===== config.mk =====
export PLATFORM = ihp-sg13g2
export DESIGN_NAME = seq_alu
export DESIGN_NICKNAME = d
export VERILOG_FILES = /design/src/rtl/seq_alu_pkg.sv /design/src/rtl/seq_alu_muldiv.sv /design/src/rtl/seq_alu.sv
export SDC_FILE = /design/constraint.sdc
export NUM_CORES = 1
export LEC_CHECK = 0
export BUFFER_PORTS_ARGS = -buffer_cell sg13g2_buf_4
export CORE_AREA = 22 22 311 314
export DETAILED_ROUTE_END_ITERATION = 6
export DIE_AREA = 0 0 333 336
export GPL_ROUTABILITY_DRIVEN = 0
export GPL_TIMING_DRIVEN = 0
export PLACE_DENSITY = 0.5
export SLEW_MARGIN = 5
export SYNTH_ARGS = -nofsm -noshare
export SYNTH_HDL_FRONTEND = slang
export SYNTH_SLANG_ARGS = --single-unit

===== constraint.sdc =====
create_clock -name clk -period 4.95 [get_ports clk]
set_clock_uncertainty 0.1 [all_clocks]
set_input_delay 0.2475 -clock clk [delete_from_list [all_inputs] [get_ports clk]]
set_output_delay 0.2475 -clock clk [all_outputs]
set_load 0.05 [all_outputs]

===== src/rtl/seq_alu_pkg.sv =====
// Shared opcode map, FSM state encoding and error bit positions for seq_alu.
// Opcodes 12/13 (MAC/CLRACC) are only decoded when SEQ_ALU_ACCUM_EN is defined.
package seq_alu_pkg;

  localparam logic [3:0] OP_ADD    = 4'd0;
  localparam logic [3:0] OP_SUB    = 4'd1;
  localparam logic [3:0] OP_MUL    = 4'd2;
  localparam logic [3:0] OP_DIV    = 4'd3;
  localparam logic [3:0] OP_MOD    = 4'd4;
  localparam logic [3:0] OP_XOR    = 4'd5;
  localparam logic [3:0] OP_XNOR   = 4'd6;
  localparam logic [3:0] OP_OR     = 4'd7;
  localparam logic [3:0] OP_NOR    = 4'd8;
  localparam logic [3:0] OP_AND    = 4'd9;
  localparam logic [3:0] OP_NAND   = 4'd10;
  localparam logic [3:0] OP_NOT    = 4'd11;
  localparam logic [3:0] OP_MAC    = 4'd12;
  localparam logic [3:0] OP_CLRACC = 4'd13;
  localparam logic [3:0] OP_PRESET = 4'd14;
  localparam logic [3:0] OP_CLEAR  = 4'd15;

  localparam logic [1:0] ST_IDLE = 2'd0;
  localparam logic [1:0] ST_MUL  = 2'd1;
  localparam logic [1:0] ST_DIV  = 2'd2;
  localparam logic [1:0] ST_DONE = 2'd3;

  localparam int ERR_OVF  = 0;
  localparam int ERR_DIV0 = 1;

  function automatic logic is_mul_op(input logic [3:0] op);
`ifdef SEQ_ALU_ACCUM_EN
    return (op == OP_MUL) || (op == OP_MAC);
`else
    return (op == OP_MUL);
`endif
  endfunction

  function automatic logic is_div_op(input logic [3:0] op);
    return (op == OP_DIV) || (op == OP_MOD);
  endfunction

endpackage


===== src/rtl/seq_alu_muldiv.sv =====
// Shared iterative datapath: shift-add multiply (mode=0) or restoring divide (mode=1).
// Outputs are the values produced by the current iteration, so done and the result coincide.
module seq_alu_muldiv #(
  parameter int WIDTH = 16
) (
  input  logic                 clk,
  input  logic                 reset,
  input  logic                 start,
  input  logic                 mode,
  input  logic [WIDTH-1:0]     a,
  input  logic [WIDTH-1:0]     b,
  output logic                 done,
  output logic [2*WIDTH-1:0]   product,
  output logic [WIDTH-1:0]     quotient,
  output logic [WIDTH-1:0]     remainder
);

  localparam int CW = $clog2(WIDTH);

  logic               run_reg;
  logic               mode_reg;
  logic [CW-1:0]      cnt_reg;
  logic [2*WIDTH-1:0] acc_reg;
  logic [2*WIDTH-1:0] opb_reg;
  logic [WIDTH-1:0]   opa_reg;
  logic [WIDTH:0]     trial;
  logic [WIDTH:0]     diff;
  logic               qbit;

  // Multiply: opa is the multiplier shifting right, opb the multiplicand shifting left.
  assign product = acc_reg + (opa_reg[0] ? opb_reg : '0);

  // Divide: acc holds the partial remainder, opa shifts dividend out and quotient in.
  assign trial     = {acc_reg[WIDTH-1:0], opa_reg[WIDTH-1]};
  assign diff      = trial - {1'b0, opb_reg[WIDTH-1:0]};
  assign qbit      = ~diff[WIDTH];
  assign remainder = qbit ? diff[WIDTH-1:0] : trial[WIDTH-1:0];
  assign quotient  = {opa_reg[WIDTH-2:0], qbit};

  assign done = run_reg && (cnt_reg == CW'(WIDTH - 1));

  always_ff @(posedge clk) begin
    if (reset) begin
      run_reg  <= 1'b0;
      mode_reg <= 1'b0;
      cnt_reg  <= '0;
      acc_reg  <= '0;
      opa_reg  <= '0;
      opb_reg  <= '0;
    end else if (start) begin
      run_reg  <= 1'b1;
      mode_reg <= mode;
      cnt_reg  <= '0;
      acc_reg  <= '0;
      opa_reg  <= a;
      opb_reg  <= {{WIDTH{1'b0}}, b};
    end else if (run_reg) begin
      cnt_reg <= cnt_reg + CW'(1);
      run_reg <= !done;
      if (mode_reg) begin
        acc_reg <= {{WIDTH{1'b0}}, remainder};
        opa_reg <= quotient;
      end else begin
        acc_reg <= product;
        opa_reg <= opa_reg >> 1;
        opb_reg <= opb_reg << 1;
      end
    end
  end

endmodule


===== src/rtl/seq_alu.sv =====
// Registered opcode ALU with valid/ready handshake; MUL/DIV/MOD iterate over WIDTH cycles.
// Define SEQ_ALU_ACCUM_EN to add the MAC/CLRACC accumulator opcodes.
module seq_alu
  import seq_alu_pkg::*;
#(
  parameter int WIDTH = 16
) (
  input  logic                 clk,
  input  logic                 reset,
  input  logic                 in_valid,
  output logic                 in_ready,
  input  logic [WIDTH-1:0]     input_a,
  input  logic [WIDTH-1:0]     input_b,
  input  logic [3:0]           opcode,
  output logic                 out_valid,
  input  logic                 out_ready,
  output logic [2*WIDTH-1:0]   result,
  output logic [1:0]           error,
  output logic                 busy
);

  logic [1:0]         state_reg;
  logic [3:0]         op_reg;
  logic [2*WIDTH-1:0] result_reg;
  logic [1:0]         error_reg;
  logic               accept;
  logic [WIDTH:0]     sum;
  logic [WIDTH:0]     diff;
  logic [2*WIDTH-1:0] op_result;
  logic [1:0]         op_error;
  logic               md_start;
  logic               md_done;
  logic [2*WIDTH-1:0] md_product;
  logic [WIDTH-1:0]   md_quotient;
  logic [WIDTH-1:0]   md_remainder;
`ifdef SEQ_ALU_ACCUM_EN
  logic [2*WIDTH-1:0] acc_reg;
  logic [2*WIDTH-1:0] mac_sum;
  assign mac_sum = acc_reg + md_product;
`endif

  assign in_ready  = (state_reg == ST_IDLE) && !reset;
  assign accept    = in_valid && in_ready;
  assign out_valid = (state_reg == ST_DONE);
  assign busy      = (state_reg == ST_MUL) || (state_reg == ST_DIV);
  assign result    = result_reg;
  assign error     = error_reg;

  assign sum  = {1'b0, input_a} + {1'b0, input_b};
  assign diff = {1'b0, input_a} - {1'b0, input_b};

  always_comb begin
    op_result = '0;
    op_error  = '0;
    case (opcode)
      OP_ADD: begin
        op_result = {{(WIDTH-1){1'b0}}, sum};
        op_error[ERR_OVF] = sum[WIDTH] ^ (input_a[WIDTH-1] ^ input_b[WIDTH-1] ^ sum[WIDTH-1]);
      end
      OP_SUB: begin
        // Subtraction as A + ~B + 1: carry out is the inverted borrow.
        op_result = {{WIDTH{diff[WIDTH]}}, diff[WIDTH-1:0]};
        op_error[ERR_OVF] = ~diff[WIDTH] ^ (input_a[WIDTH-1] ^ ~input_b[WIDTH-1] ^ diff[WIDTH-1]);
      end
      OP_DIV, OP_MOD: op_error[ERR_DIV0] = (input_b == '0);
      OP_XOR:    op_result = {{WIDTH{1'b0}}, input_a ^ input_b};
      OP_XNOR:   op_result = {{WIDTH{1'b0}}, ~(input_a ^ input_b)};
      OP_OR:     op_result = {{WIDTH{1'b0}}, input_a | input_b};
      OP_NOR:    op_result = {{WIDTH{1'b0}}, ~(input_a | input_b)};
      OP_AND:    op_result = {{WIDTH{1'b0}}, input_a & input_b};
      OP_NAND:   op_result = {{WIDTH{1'b0}}, ~(input_a & input_b)};
      OP_NOT:    op_result = {{WIDTH{1'b0}}, ~input_a};
      OP_PRESET: op_result = '1;
      default:   op_result = '0;
    endcase
  end

  assign md_start = accept && (is_mul_op(opcode) || (is_div_op(opcode) && (input_b != '0)));

  seq_alu_muldiv #(.WIDTH(WIDTH)) u_muldiv (
    .clk       (clk),
    .reset     (reset),
    .start     (md_start),
    .mode      (is_div_op(opcode)),
    .a         (input_a),
    .b         (input_b),
    .done      (md_done),
    .product   (md_product),
    .quotient  (md_quotient),
    .remainder (md_remainder)
  );

  always_ff @(posedge clk) begin
    if (reset) begin
      state_reg  <= ST_IDLE;
      op_reg     <= '0;
      result_reg <= '0;
      error_reg  <= '0;
`ifdef SEQ_ALU_ACCUM_EN
      acc_reg    <= '0;
`endif
    end else begin
      case (state_reg)
        ST_IDLE: begin
          if (accept) begin
            op_reg <= opcode;
            if (is_mul_op(opcode)) begin
              state_reg <= ST_MUL;
            end else if (is_div_op(opcode) && (input_b != '0)) begin
              state_reg <= ST_DIV;
            end else begin
              state_reg  <= ST_DONE;
              result_reg <= op_result;
              error_reg  <= op_error;
`ifdef SEQ_ALU_ACCUM_EN
              if (opcode == OP_CLRACC) acc_reg <= '0;
`endif
            end
          end
        end
        ST_MUL: begin
          if (md_done) begin
            state_reg <= ST_DONE;
            error_reg <= '0;
`ifdef SEQ_ALU_ACCUM_EN
            if (op_reg == OP_MAC) begin
              acc_reg    <= mac_sum;
              result_reg <= mac_sum;
            end else begin
              result_reg <= md_product;
            end
`else
            result_reg <= md_product;
`endif
          end
        end
        ST_DIV: begin
          if (md_done) begin
            state_reg  <= ST_DONE;
            error_reg  <= '0;
            result_reg <= {{WIDTH{1'b0}}, (op_reg == OP_MOD) ? md_remainder : md_quotient};
          end
        end
        default: begin
          if (out_ready) state_reg <= ST_IDLE;
        end
      endcase
    end
  end

endmodule


===== ihp-sg13g2_excerpts/config.mk =====
# Some lines of ihp-sg13g2/config.mk
# The design's config.mk overrides what is set with ?=.
export DONT_USE_CELLS += \
sg13g2_lgcp_1 \
sg13g2_sighold \
sg13g2_slgcp_1 \
sg13g2_dfrbp_2
export CORE_MARGIN ?= 17.5
export PLACE_DENSITY ?= 0.65
export MIN_ROUTING_LAYER    ?= Metal2
export MAX_ROUTING_LAYER    ?= Metal5

===== ihp-sg13g2_excerpts/tech.lef =====
# Some lines of ihp-sg13g2/lef/sg13g2_tech.lef
LAYER Metal1
  TYPE ROUTING ;
  DIRECTION HORIZONTAL ;
  PITCH 0.42 ;
  WIDTH 0.16 ;
END Metal1
LAYER Metal2
  TYPE ROUTING ;
  DIRECTION VERTICAL ;
  PITCH 0.48 ;
  WIDTH 0.20 ;
END Metal2
LAYER Metal3
  TYPE ROUTING ;
  DIRECTION HORIZONTAL ;
  PITCH 0.42 ;
  WIDTH 0.20 ;
END Metal3
LAYER Metal4
  TYPE ROUTING ;
  DIRECTION VERTICAL ;
  PITCH 0.48 ;
  WIDTH 0.20 ;
END Metal4
LAYER Metal5
  TYPE ROUTING ;
  DIRECTION HORIZONTAL ;
  PITCH 0.42 ;
  WIDTH 0.20 ;
END Metal5
# Some lines of ihp-sg13g2/lef/sg13g2_stdcell.lef
SITE CoreSite
  CLASS CORE ;
  SIZE 0.48 BY 3.78 ;
END CoreSite

===== ihp-sg13g2_excerpts/setRC.tcl =====
# Some lines of ihp-sg13g2/setRC.tcl
# kohm/um and pF/um, for estimates until the routed wires are extracted.
set_layer_rc -layer Metal2 -resistance 2.53519E-03 -capacitance 1.69121E-04
set_layer_rc -layer Metal3 -resistance 1.54329E-03 -capacitance 1.82832E-04
set_layer_rc -layer Metal4 -resistance 6.31424E-04 -capacitance 1.66454E-04
set_layer_rc -layer Metal5 -resistance 6.84051E-04 -capacitance 8.57431E-05
set_wire_rc -signal -resistance 2.07259E-03 -capacitance 1.73072E-04
set_wire_rc -clock -resistance 2.48603E-03 -capacitance 1.44812E-04

===== ihp-sg13g2_excerpts/cells.lib =====
/* Excerpt of the cell library that the flow read, with its values unchanged. Cells: for some kinds
   of gate, the type with the most total area after synthesis (run 1). Some cells of the worst setup
   path after synthesis (run 1) are included. Delay tables are given for some arcs of that path, cut
   to the rows and columns near its slews and loads. Where several tables fit an arc's edges, the
   slowest sets its delay; tables that set no delay on this path are left out. Other cells,
   attributes and tables are omitted. */
/* ihp-sg13g2/lib/sg13g2_stdcell_typ_1p20V_25C.lib */
library (sg13g2_stdcell_typ_1p20V_25C) {
  delay_model : table_lookup;
  capacitive_load_unit (1,pf);
  leakage_power_unit : "1pW";
  time_unit : "1ns";
  voltage_unit : "1V";
  input_threshold_pct_fall : 50;
  input_threshold_pct_rise : 50;
  nom_temperature : 25;
  nom_voltage : 1.2;
  output_threshold_pct_fall : 50;
  output_threshold_pct_rise : 50;
  slew_lower_threshold_pct_fall : 20;
  slew_lower_threshold_pct_rise : 20;
  slew_upper_threshold_pct_fall : 80;
  slew_upper_threshold_pct_rise : 80;
  operating_conditions (sg13g2_stdcell_typ_1p20V_25C) {
    process : 1;
    temperature : 25;
    voltage : 1.2;
  }
  lu_table_template (TIMING_DELAY_7x7ds1) {
    variable_1 : input_net_transition;
    variable_2 : total_output_net_capacitance;
  }
  cell (sg13g2_a21o_1) {
    area : 12.7008;
    pin (X) {
      direction : "output";
      function : "((A1*A2)+B1)";
      timing () {
        related_pin : "A2";
        timing_sense : positive_unate;
        timing_type : combinational;
        when : "!B1";
        cell_fall (TIMING_DELAY_7x7ds1) {
          index_1 ("0.0186, 0.0966, 0.174");
          index_2 ("0.001, 0.0234");
          values ( \
            "0.100553, 0.165033", \
            "0.131804, 0.196942", \
            "0.153553, 0.220067" \
          );
        }
      }
    }
    pin (A1) {
      direction : "input";
      capacitance : 0.00271758;
    }
    pin (A2) {
      direction : "input";
      capacitance : 0.00280734;
    }
    pin (B1) {
      direction : "input";
      capacitance : 0.00263163;
    }
  }
  cell (sg13g2_buf_2) {
    area : 9.072;
    pin (X) {
      direction : "output";
      function : "A";
      timing () {
        related_pin : "A";
        timing_sense : positive_unate;
        timing_type : combinational;
        cell_rise (TIMING_DELAY_7x7ds1) {
          index_1 ("0.0186, 0.0966, 0.174");
          index_2 ("0.001, 0.0468");
          values ( \
            "0.0560683, 0.126202", \
            "0.0935084, 0.164723", \
            "0.117733, 0.190429" \
          );
        }
      }
    }
    pin (A) {
      direction : "input";
      capacitance : 0.00261926;
    }
  }
  cell (sg13g2_dfrbpq_1) {
    area : 48.9888;
    cell_leakage_power : 510.516;
    pin (Q) {
      direction : "output";
      function : "IQ";
    }
    pin (CLK) {
      direction : "input";
      capacitance : 0.00276968;
    }
    pin (D) {
      direction : "input";
      capacitance : 0.00141962;
    }
    pin (RESET_B) {
      direction : "input";
      capacitance : 0.00508666;
    }
    ff (IQ,IQN) {
      clear : "RESET_B'";
      clocked_on : "CLK";
      next_state : "D";
    }
  }
  cell (sg13g2_nand2_1) {
    area : 7.2576;
    cell_leakage_power : 81.2456;
    pin (Y) {
      direction : "output";
      function : "!(A*B)";
    }
    pin (A) {
      direction : "input";
      capacitance : 0.00288593;
    }
    pin (B) {
      direction : "input";
      capacitance : 0.00297812;
    }
  }
  cell (sg13g2_nand4_1) {
    area : 10.8864;
    pin (Y) {
      direction : "output";
      function : "!(A*B*C*D)";
      timing () {
        related_pin : "D";
        timing_sense : negative_unate;
        timing_type : combinational;
        cell_fall (TIMING_DELAY_7x7ds1) {
          index_1 ("0.0186, 0.0966, 0.174");
          index_2 ("0.001, 0.0234, 0.039");
          values ( \
            "0.0829563, 0.26089, 0.383439", \
            "0.108794, 0.289985, 0.412895", \
            "0.1265, 0.313436, 0.436884" \
          );
        }
      }
    }
    pin (A) {
      direction : "input";
      capacitance : 0.00287103;
    }
    pin (B) {
      direction : "input";
      capacitance : 0.00301034;
    }
    pin (C) {
      direction : "input";
      capacitance : 0.00302907;
    }
    pin (D) {
      direction : "input";
      capacitance : 0.00299934;
    }
  }
  cell (sg13g2_nor2_1) {
    area : 7.2576;
    cell_leakage_power : 82.9235;
    pin (Y) {
      direction : "output";
      function : "!(A+B)";
    }
    pin (A) {
      direction : "input";
      capacitance : 0.00304068;
    }
    pin (B) {
      direction : "input";
      capacitance : 0.00291906;
    }
  }
  cell (sg13g2_nor3_2) {
    area : 16.3296;
    pin (Y) {
      direction : "output";
      function : "!(A+B+C)";
      timing () {
        related_pin : "C";
        timing_sense : negative_unate;
        timing_type : combinational;
        cell_fall (TIMING_DELAY_7x7ds1) {
          index_1 ("0.0186, 0.0966");
          index_2 ("0.001, 0.0468, 0.078");
          values ( \
            "0.0219158, 0.0750388, 0.109612", \
            "0.0433905, 0.121461, 0.158881" \
          );
        }
      }
    }
    pin (A) {
      direction : "input";
      capacitance : 0.00575969;
    }
    pin (B) {
      direction : "input";
      capacitance : 0.0057518;
    }
    pin (C) {
      direction : "input";
      capacitance : 0.00557185;
    }
  }
  cell (sg13g2_o21ai_1) {
    area : 9.072;
    cell_leakage_power : 126.64;
    pin (Y) {
      direction : "output";
      function : "!((A1+A2)*B1)";
    }
    pin (A1) {
      direction : "input";
      capacitance : 0.00337155;
    }
    pin (A2) {
      direction : "input";
      capacitance : 0.0033406;
    }
    pin (B1) {
      direction : "input";
      capacitance : 0.00320963;
    }
  }
  cell (sg13g2_or4_1) {
    area : 14.5152;
    pin (X) {
      direction : "output";
      function : "(A+B+C+D)";
      timing () {
        related_pin : "A";
        timing_sense : positive_unate;
        timing_type : combinational;
        cell_rise (TIMING_DELAY_7x7ds1) {
          index_1 ("0.0186, 0.0966");
          index_2 ("0.001, 0.0234");
          values ( \
            "0.06755, 0.137191", \
            "0.11063, 0.180118" \
          );
        }
      }
    }
    pin (A) {
      direction : "input";
      capacitance : 0.00258785;
    }
    pin (B) {
      direction : "input";
      capacitance : 0.00249715;
    }
    pin (C) {
      direction : "input";
      capacitance : 0.00246439;
    }
    pin (D) {
      direction : "input";
      capacitance : 0.00238229;
    }
  }
}

; ---- Yosys cells after proc, flatten, opt, wreduce, memory -nomap -nowiden
; Index checks and enable logic that the tools add are counted.
[totals]
ff_bits = 126
memories = 0
ramBits = 0
rom_bits = 0
latch_bits = 0
output_inout_bits = 37
in_bits = 40
[classes]
eq_ne = 24
n_mux = 32
n_reduce_logical = 27
order_cmp = 0
addsub = 5
n_div = 0
mul = 0
shift = 0
bitwise_logic = 17
[ops]
columns = op, n
row1 = case mux 32 bit (10 select lines), 1
row2 = two-way mux 32 bit, 7
row3 = two-way mux 16 bit, 8
row4 = case mux 32 bit (3 select lines), 1
row5 = inverter 16 bit, 4
row6 = adder 32 bit, 1
row7 = equality test 4 bit (second input constant), 6
row8 = equality test 4 x 3 -> 1 bit (second input constant), 5
row9 = adder 16 x 16 -> 17 bit, 1
row10 = subtractor 16 x 16 -> 17 bit, 1
row11 = subtractor 17 x 16 -> 17 bit, 1
row12 = AND 16 bit, 1
row13 = logical NOT 16 bit, 1
row14 = two-way mux 2 bit, 8
row15 = bitwise OR 16 bit, 1
row16 = nonzero test 16 bit, 1
row17 = bitwise XOR 16 bit, 1
row18 = equality test 4 x 2 -> 1 bit (second input constant), 2
row19 = inequality test 2 bit (second input constant), 4
row20 = case mux 2 bit (2 select lines), 2
row21 = inequality test 2 x 1 -> 1 bit (second input constant), 3
row22 = AND reduction 2 bit, 3
row23 = AND reduction 6 bit, 1
row24 = nonzero test 3 bit, 2
row25 = 17 further kinds, 39

; ---- Longest topological paths before layout
; Gate-level depths: netlist (run 1).
[logic_depth]
ltp_word = 9
depth_mapped = 24
mapped_depth_nobuf = 17

; ---- Modules after synthesis
; From an unflattened synthesis (run 1), not the netlist that was laid out.
[unflattened]
hier_cells = 2158
hier_area_um2 = 25461.1
[modules_own_cells]
columns = mod, area_per_inst_um2, n_inst, cells_each
row1 = seq_alu_muldiv, 15547.6, 1, 1281
row2 = seq_alu, 9913.5, 1, 877

; ---- Worst setup path before layout (run 1)
; No wires, ideal clock.
[synth_timing]
kind = flip-flop to flip-flop
startpoint = register u_muldiv.acc_reg[5]
endpoint = register u_muldiv.acc_reg[30]
setup_time_ns = 0.120
path_buffers = 6
stages_incl_launch_ff = 24
period_less_slack_ns = 2.837
t_arrival_ns = 2.616
path_slack_ns = 2.113
required_time_ns = 4.730
path_cell_list = dfrbpq_1 > buf_8 > or2_1 > buf_4 > and4_1 > a221oi_1 > and3_2 > nor3_2 > o21ai_1 > buf_2 > nand2_2 > o21ai_1 > nand4_1 > buf_4 > a21o_1 > a221oi_1 > buf_2 > or4_1 > nand3_1 > buf_4 > nor3_2 > mux2_2 > or4_1 > nand3_1
[synth_between]
elab_chain_cells = 2
[synth_lines]
columns = item, line_no
row1 = "start, declared", seq_alu_muldiv.sv:23  ; logic [2*WIDTH-1:0] acc_reg;
row2 = "start signal, assigned", seq_alu_muldiv.sv:61  ; acc_reg <= {{WIDTH{1'b0}}, remainder};
row3 = "start signal, assigned", seq_alu_muldiv.sv:64  ; acc_reg <= product;
row4 = adder 32 bit, seq_alu_muldiv.sv:31  ; assign product = acc_reg + (opa_reg[0] ? opb_reg : '0);
row5 = two-way mux 32 bit, seq_alu_muldiv.sv:60  ; if (mode_reg) begin
; Every way passes these cells.
; A chain may end at the register's enable or synchronous reset.

; ---- Final worst setup path (run 1)
[layout_timing]
startpoint = register u_muldiv.opa_reg[0]
endpoint = register result_reg[16] (netlist: result[16])
[layout_between]
elab_chain_cells = 4
[layout_lines]
columns = item, line_no
row1 = "start, declared", seq_alu_muldiv.sv:25  ; logic [WIDTH-1:0] opa_reg;
row2 = "start signal, assigned", seq_alu_muldiv.sv:62  ; opa_reg <= quotient;
row3 = "start signal, assigned", seq_alu_muldiv.sv:65  ; opa_reg <= opa_reg >> 1;
row4 = two-way mux 32 bit, seq_alu_muldiv.sv:31
row5 = adder 32 bit, seq_alu_muldiv.sv:31
row6 = two-way mux 32 bit, seq_alu.sv:122  ; if (md_done) begin
row7 = case mux 32 bit (3 select lines), seq_alu.sv:103  ; case (state_reg)
row8 = "end signal, assigned", seq_alu.sv:113  ; result_reg <= op_result;
row9 = "end signal, assigned", seq_alu.sv:133  ; result_reg <= md_product;
row10 = "end signal, assigned", seq_alu.sv:141  ; result_reg <= {{WIDTH{1'b0}}, (op_reg == OP_MOD) ? md_remainder : md_quotient};
row11 = "end, declared", seq_alu.sv:24  ; logic [2*WIDTH-1:0] result_reg;
; Every way passes these cells. The select of a mux whose other input is x is not followed.

; ---- Use of the excerpt's cells after synthesis (run 1)
[synth_cells_by_type]
columns = lib_cell, n, area_um2
row1 = dfrbpq_1, 126, 6172.6
row2 = o21ai_1, 265, 2404.1
row3 = nand2_1, 258, 1872.5
row4 = nor2_1, 245, 1778.1
row5 = a21o_1, 32, 406.4
row6 = nand4_1, 33, 359.3
row7 = buf_2, 37, 335.7
row8 = nor3_2, 6, 98.0
row9 = or4_1, 5, 72.6
row10 = types not in the excerpt (34), 1116, 11258.9
row11 = total, 2123, 24758.0

; ---- Slew, load and delay along the worst setup path after synthesis (run 1)
; No wires, ideal clock.
[synth_path_start]
kind = flip-flop to flip-flop
launch_clock_arrival_ns = 0.0000
[synth_path_arcs]
columns = lib_cell, pins, edge_in_out, in_slew_ns, fanout, output_load_pF, cell_delay_ns
row1 = dfrbpq_1, CLK->Q, rise->fall, 0.0000, 1, 0.0084, 0.1635
row2 = buf_8, A->X, fall->fall, 0.0358, 8, 0.0309, 0.0818
row3 = or2_1, A->X, fall->fall, 0.0276, 1, 0.0036, 0.1035
row4 = buf_4, A->X, fall->fall, 0.0296, 3, 0.0085, 0.0729
row5 = and4_1, B->X, fall->fall, 0.0222, 2, 0.0058, 0.0832
row6 = a221oi_1, A2->Y, fall->rise, 0.0328, 2, 0.0057, 0.1658
row7 = and3_2, B->X, rise->rise, 0.1399, 3, 0.0138, 0.1932
row8 = nor3_2, C->Y, rise->fall, 0.0561, 2, 0.0064, 0.0398
row9 = o21ai_1, A1->Y, fall->rise, 0.0474, 1, 0.0027, 0.0891
row10 = buf_2, A->X, rise->rise, 0.0662, 4, 0.0176, 0.1046
row11 = nand2_2, A->Y, rise->fall, 0.0488, 3, 0.0088, 0.0544
row12 = o21ai_1, A1->Y, fall->rise, 0.0485, 2, 0.0057, 0.1108
row13 = nand4_1, D->Y, rise->fall, 0.0945, 1, 0.0036, 0.1287
row14 = buf_4, A->X, fall->fall, 0.0849, 8, 0.0238, 0.1102
row15 = a21o_1, A2->X, fall->fall, 0.0349, 2, 0.0059, 0.1213
row16 = a221oi_1, B2->Y, fall->rise, 0.0363, 1, 0.0027, 0.1287
row17 = buf_2, A->X, rise->rise, 0.1039, 4, 0.0108, 0.1110
row18 = or4_1, A->X, rise->rise, 0.0373, 1, 0.0031, 0.0844
row19 = nand3_1, B->Y, rise->fall, 0.0287, 1, 0.0036, 0.0722
row20 = buf_4, A->X, fall->fall, 0.0561, 5, 0.0170, 0.0916
row21 = nor3_2, C->Y, fall->rise, 0.0292, 1, 0.0051, 0.0680
row22 = mux2_2, S->X, rise->fall, 0.0726, 4, 0.0107, 0.1998
row23 = or4_1, B->X, fall->fall, 0.0485, 1, 0.0029, 0.1989
row24 = nand3_1, B->Y, fall->rise, 0.0418, 1, 0.0014, 0.0390
[synth_capture]
t_arrival_ns = 2.6165
required_time_ns = 4.7297
path_slack_ns = 2.1132

==> results of run 1 <==
## layout make-up
class	instances	area [µm²]
tie cells	126	914
fillers	5713	54400
plain buffers	271	2480
repair buffers	192	1710
inverters	94	519
clock inverters	2	10.9
flip-flops and latches	126	6170
multi-input cells	1631	15600
clock buffers	49	2220
## power breakdown
part | total, W | internal (W) | switching (W)
clock network | 0.00195 | 0.00143 | 0.000509
logic | 0.00130 | 0.000410 | 0.000888
registers | 0.00157 | 0.00153 | 0.0000426
## layout by cell type, fill, tap and decap left out, types with 7 or more instances in the layout
| cell type | n |
|---|---|
| dfrbpq_1 | 126 |
| nor2b_1 | 33 |
| mux2_1 | 17 |
| inv_1 | 94 |
| o21ai_1 | 265 |
| nand4_1 | 33 |
| buf_2 | 37 |
| or2_1 | 27 |
| buf_1 | 339 |
| a221oi_1 | 40 |
| or3_1 | 10 |
| a21oi_2 | 7 |
| nand2b_1 | 23 |
| and2_1 | 32 |
| xnor2_1 | 77 |
| nand3b_1 | 8 |
| nor4_2 | 8 |
| a21oi_1 | 192 |
| xor2_1 | 30 |
| buf_8 | 11 |
| nand3_1 | 102 |
| nor2_1 | 245 |
| buf_16 | 50 |
| nor3_1 | 48 |
| nor4_1 | 29 |
| nand2_1 | 258 |
| buf_4 | 75 |
| tiehi | 126 |
| a22oi_1 | 82 |
| a21o_1 | 32 |
## through the flow
| step | hold WS (ns) | setup slack (ns) | std cells |
|---|---|---|---|
| finish | 0.0664 | 0.708 | 2491 |
| detailed placement | 0.186 | 0.746 | 2440 |
| CTS | 0.0319 | 0.724 | 2491 |
| floorplan | 0.167 | 2.11 | 2248 |
| global route | 0.0546 | 0.457 | 2491 |
| global placement | 0.186 | 1.54 | 2292 |
## per-layer routing
layer   vias to the layer above  wire [µm]  GRT usage, %
Metal1                     7950          -             -
Metal4                       21       5830         0.522
Metal3                      737      36300          14.9
Metal5                        -        158             0
Metal2                     7674      41100          24.1
## path summary, 6_finish.rpt
check                                                       from                                to  cells past startpoint
worst min-delay path                                  input_a[2]  u_muldiv.opa_reg[2]$_SDFFE_PP0P_                      3
worst max-delay path            u_muldiv.opa_reg[0]$_SDFFE_PP0P_           result[16]$_SDFFE_PP0P_                     20
worst min register to register            op_reg[0]$_SDFFE_PP0P_            op_reg[0]$_SDFFE_PP0P_                      2
worst max register to register  u_muldiv.opa_reg[0]$_SDFFE_PP0P_           result[16]$_SDFFE_PP0P_                     20
## kinds of logic (layout without fill, tap and decap cells)
| logic type | Yosys count | in the layout | synth area share (%) |
|---|---|---|---|
| buffers and inverters | 365 | 608 | 12.1 |
| multiplexers | 18 | 18 | 1.33 |
| XOR/XNOR | 107 | 107 | 6.27 |
| AO/OA/AOI/OAI | 619 | 619 | 24.8 |
| other | 1 | 126 | 0.0293 |
| flip-flops | 126 | 126 | 24.9 |
| AND/OR/NAND/NOR | 887 | 887 | 30.5 |
## tightest hold or removal path, delay by kind of cell
kind	cells	cell delay, ns
buffers and inverters	1	0.08
AO/OA/AOI/OAI	1	0.07
AND/OR/NAND/NOR	1	0.03
==> flow_metrics.tcl, run 1 <==
set metrics [dict create \
    crit_chain "buf_4 > buf_4 > buf_1 > buf_4 > buf_1 > buf_8 > buf_1 > buf_4 > buf_1 > buf_4 > buf_1 > buf_1 > buf_1 > buf_1 > buf_1 > a22oi_1 > xnor2_1 > and2_1 > o21ai_1 > a21oi_1" \
    p_per_area_nw_per_um2 163 \
    postCtsSetupBuffers 0 \
    rsz0062_at_grt "no" \
    cp_max_fo 8 \
    total_power_w 0.00482 \
    finalMaxSlewViolations 0 \
    wl_per_cell_um 33.5 \
    start_util_pct 29.5 \
    finalInstanceArea_um2 29600 \
    vias 16382 \
    hpwl_um 68400 \
    drive_above_1_share_pct 8.27 \
    viasPerCell 6.58 \
    dieArea_um2 112000 \
    io_pins 77 \
    synth.avg_cell_area_um2 11.7 \
    cp_slowest_cell "xnor2_1" \
    crit_arrival_ns 4.31 \
    cp-start-kind "flip-flop" \
    synth.largest_area_cell "dfrbpq_1" \
    drtPass1Iterations 5 \
    yosys-top-cells-count "o21ai_1, nand2_1, nor2_1" \
    ctsHoldBuffers 0 \
    path_class "reg2reg" \
    fmax_mhz 236 \
    n_antenna_cell 0 \
    clkSinkCount 126 \
    portBuffers 44 \
    post-route-util_pct 35.3 \
    critical-path-max-stage-delay_ns 0.35 \
    hold_class "in2reg" \
    grt_usage_pct 9.63 \
    htreeDepth 5 \
    antenna_left 0 \
    critPathTopFamily "buffers and inverters" \
    core.rowCount 77 \
    finalHoldViolCount 0 \
    finalSetupViolCount 0 \
    ir_worst_vdd_mv 3.15 \
    cp_common_cell "buf_1" \
    drc 0 \
    synthCells 2123 \
    relSlewSlack_pct 72.6 \
    drt_first_iter_violations 1211 \
    drv_fanout 1 \
    syn_area_um2 24800 \
    fp.coreArea_um2 84000 \
    dpl_cell_area_um2 27400 \
    synthFlopType "dfrbpq_1" \
    cts_made_buffers 49 \
    ys.warnings.count 1 \
    cts.reportedPaths.clkPinSlew_ns 0.02 \
    nNetsFinal 2531 \
    status "complete, but fails checks" \
    p_leak_nw 3510 \
    period_share_pct 85.7 \
    drt-total-wl_um 83500 \
    cts_root_buffer "buf_16" \
    setup_tns_ns 0 \
    yosysMostFrequentCell "o21ai_1" \
    worstMarginPinSlew_ns 0.687 \
    grt_pass1_vias 15719 \
    die_x_um 333 \
    synth_cell_types 43 \
    synth-seq-cells 126 \
    synth_area_leaders "dfrbpq_1, o21ai_1, nand2_1" \
    antenna_found_initial 0 \
    clock_path_buffers 3 \
    cts_resized 0 \
    cts_tree "done" \
    end_kind "flip-flop" \
    synth_top_area_share_pct 24.9 \
    critical_path_required_ns 5.02 \
    nWellTaps 0 \
    area_delta_synth_final_pct 19.6 \
    grt_overflow 0 \
    path_buf_inv 15 \
    rrSetupSlack_ns 0.71 \
    layout_min_cycle_time_ns 4.24 \
    drv_cap 0 \
    violations "fanout limit" \
    synth-seq-area-share_pct 24.9 \
    grt_pass1_wl_um 121000 \
    worstSkewPairLatency_ns 0.29 \
    grt_max_degree 17 \
    die_h_um 336 \
]
Note: power is estimated with default switching activity, not from simulation.
==> inputs of run 2 (changes only) <==
CELL_PAD_IN_SITES_DETAIL_PLACEMENT = 1   (was unset)
CELL_PAD_IN_SITES_GLOBAL_PLACEMENT = 1   (was unset)
PLACE_DENSITY = 0.61   (was 0.5)
==> run 2 against run 1 <==
Critical endpoint is now result[6]$_SDFFE_PP0P_; sequential power barely moved; setup slack got worse by 0.22 ns; critical path type unchanged; flip-flop and latch count did not move; highest routed layer unchanged; fmax fell by 5.0%; cell area did not move; the flow still finishes with violations (fanout limit); routed wire length rose by 8.5%; first-iteration DRC count fell by 11%; sequential share of layout area did not move; combinational power barely moved; worst hold slack improved by 0.0036 ns; final cell count did not move; non-clock buffer count did not move.
==> flow_metrics.tcl, run 2 (synthesis gave the netlist of run 1 again) <==
set metrics [dict create \
    drv_cap 0 \
    violations "fanout limit" \
    antenna_found_initial 0 \
    fp.coreArea_um2 84000 \
    hold_class "in2reg" \
    ir_worst_vdd_mv 7.17 \
    start_util_pct 29.5 \
    clock_path_buffers 3 \
    cts_tree "done" \
    cts_resized 0 \
    nNetsFinal 2531 \
    status "complete, but fails checks" \
    htreeDepth 5 \
    core.rowCount 77 \
    cp_max_fo 8 \
    dieArea_um2 112000 \
    cts_made_buffers 49 \
    n_antenna_cell 0 \
    place_ws_ns 0.400 \
    drtPass1Iterations 5 \
    cts_root_buffer "buf_16" \
    finalHoldViolCount 0 \
    grt_pass1_wl_um 132000 \
    clkSinkCount 126 \
    total_power_w 0.00484 \
    antenna_left 0 \
    nFillCells 6437 \
    period_share_pct 90.2 \
    finalSetupViolCount 0 \
    viasPerCell 6.58 \
    grt_pass1_vias 16440 \
    setup_tns_ns 0 \
    p_per_area_nw_per_um2 163 \
    end_kind "flip-flop" \
    worstMarginPinSlew_ns 0.742 \
    ctsHoldBuffers 0 \
    drive_above_1_share_pct 8.27 \
    crit_arrival_ns 4.52 \
    worstSkewPairLatency_ns 0.32 \
    mostFrequentLayoutCell "buf_1" \
    nWellTaps 0 \
    drt-total-wl_um 90600 \
    path_class "reg2reg" \
    drc 0 \
    die_x_um 333 \
    postCtsSetupBuffers 0 \
    io_pins 77 \
    drv_fanout 1 \
    relSlewSlack_pct 70.4 \
    post-route-util_pct 35.3 \
    finalMaxSlewViolations 0 \
    layout_min_cycle_time_ns 4.46 \
    grt_overflow 0 \
    wl_per_cell_um 36.4 \
    critical_path_required_ns 5.00 \
    hpwl_um 75000 \
    drt_first_iter_violations 1080 \
    cp-start-kind "flip-flop" \
    cts.reportedPaths.clkPinSlew_ns 0.02 \
    final_cell_mix "buf_1, o21ai_1, nand2_1" \
    vias 16397 \
    portBuffers 44 \
    die_h_um 336 \
    fmax_mhz 224 \
    grt_max_degree 17 \
    p_leak_nw 3290 \
    rsz0062_at_grt "no" \
    grt_usage_pct 10.5 \
    fin_ws_ns 0.486 \
    area_delta_synth_final_pct 19.6 \
]
==> run 2: cell counts in the layout (fill, tap and decap cells not counted) <==
Identical to the previous run, type by type.
==> run 2: final timing paths <==
path,from,endpoint,slack (ns),cells after the start
worst max-delay path,u_muldiv.opa_reg[0]$_SDFFE_PP0P_,result[6]$_SDFFE_PP0P_,0.49,21
worst min-delay path,input_a[2],u_muldiv.opa_reg[2]$_SDFFE_PP0P_,0.07,3
worst max register to register,u_muldiv.opa_reg[0]$_SDFFE_PP0P_,result[6]$_SDFFE_PP0P_,0.49,21
worst min register to register,op_reg[0]$_SDFFE_PP0P_,op_reg[0]$_SDFFE_PP0P_,0.19,2
==> run 2: metrics by stage <==
step / hold slack, ns / area (µm²) / std cells
after global placement: 0.184 / 26300 / 2292
final: 0.0699 / 29600 / 2491
after global routing: 0.0315 / 29600 / 2491
after detailed placement: 0.185 / 27400 / 2440
after floorplan: 0.167 / 25700 / 2248
after CTS: 0.0401 / 29600 / 2491
==> run 2: area by class of cell <==
type / instances / area (µm²) / area share [%]
plain buffers: 271 / 2480 / 8.36
flip-flops and latches: 126 / 6170 / 20.8
clock inverters: 2 / 10.9 / 0.0368
clock buffers: 49 / 2220 / 7.51
multi-input cells: 1631 / 15600 / 52.6
tie cells: 126 / 914 / 3.09
inverters: 94 / 519 / 1.75
repair buffers: 192 / 1710 / 5.78
==> run 2: metal layers <==
metal,vias to the layer above,wire (µm),GRT usage (%)
Metal1,7943,-,-
Metal2,7841,47400,27.1
Metal3,603,37900,15.6
Metal4,10,5220,0.587
Metal5,-,34,0
==> run 2: report_power, final <==
part	switching, W	internal (W)
sequential	0.0000467	0.00153
clock	0.000509	0.00143
combinational	0.000907	0.000410
==> run 2: critical path, stage by stage, from the launching register on <==
cell	delay (ns)
dfrbpq_1	0.17
buf_4	0.12
buf_4	0.11
buf_1	0.28
buf_4	0.21
buf_1	0.26
buf_8	0.15
buf_1	0.24
buf_4	0.21
buf_1	0.23
buf_4	0.20
buf_1	0.27
buf_1	0.20
buf_1	0.29
buf_1	0.16
buf_1	0.30
nand2_1	0.13
xnor2_1	0.21
and2_1	0.14
a21oi_1	0.04
a221oi_1	0.21
a21oi_1	0.10
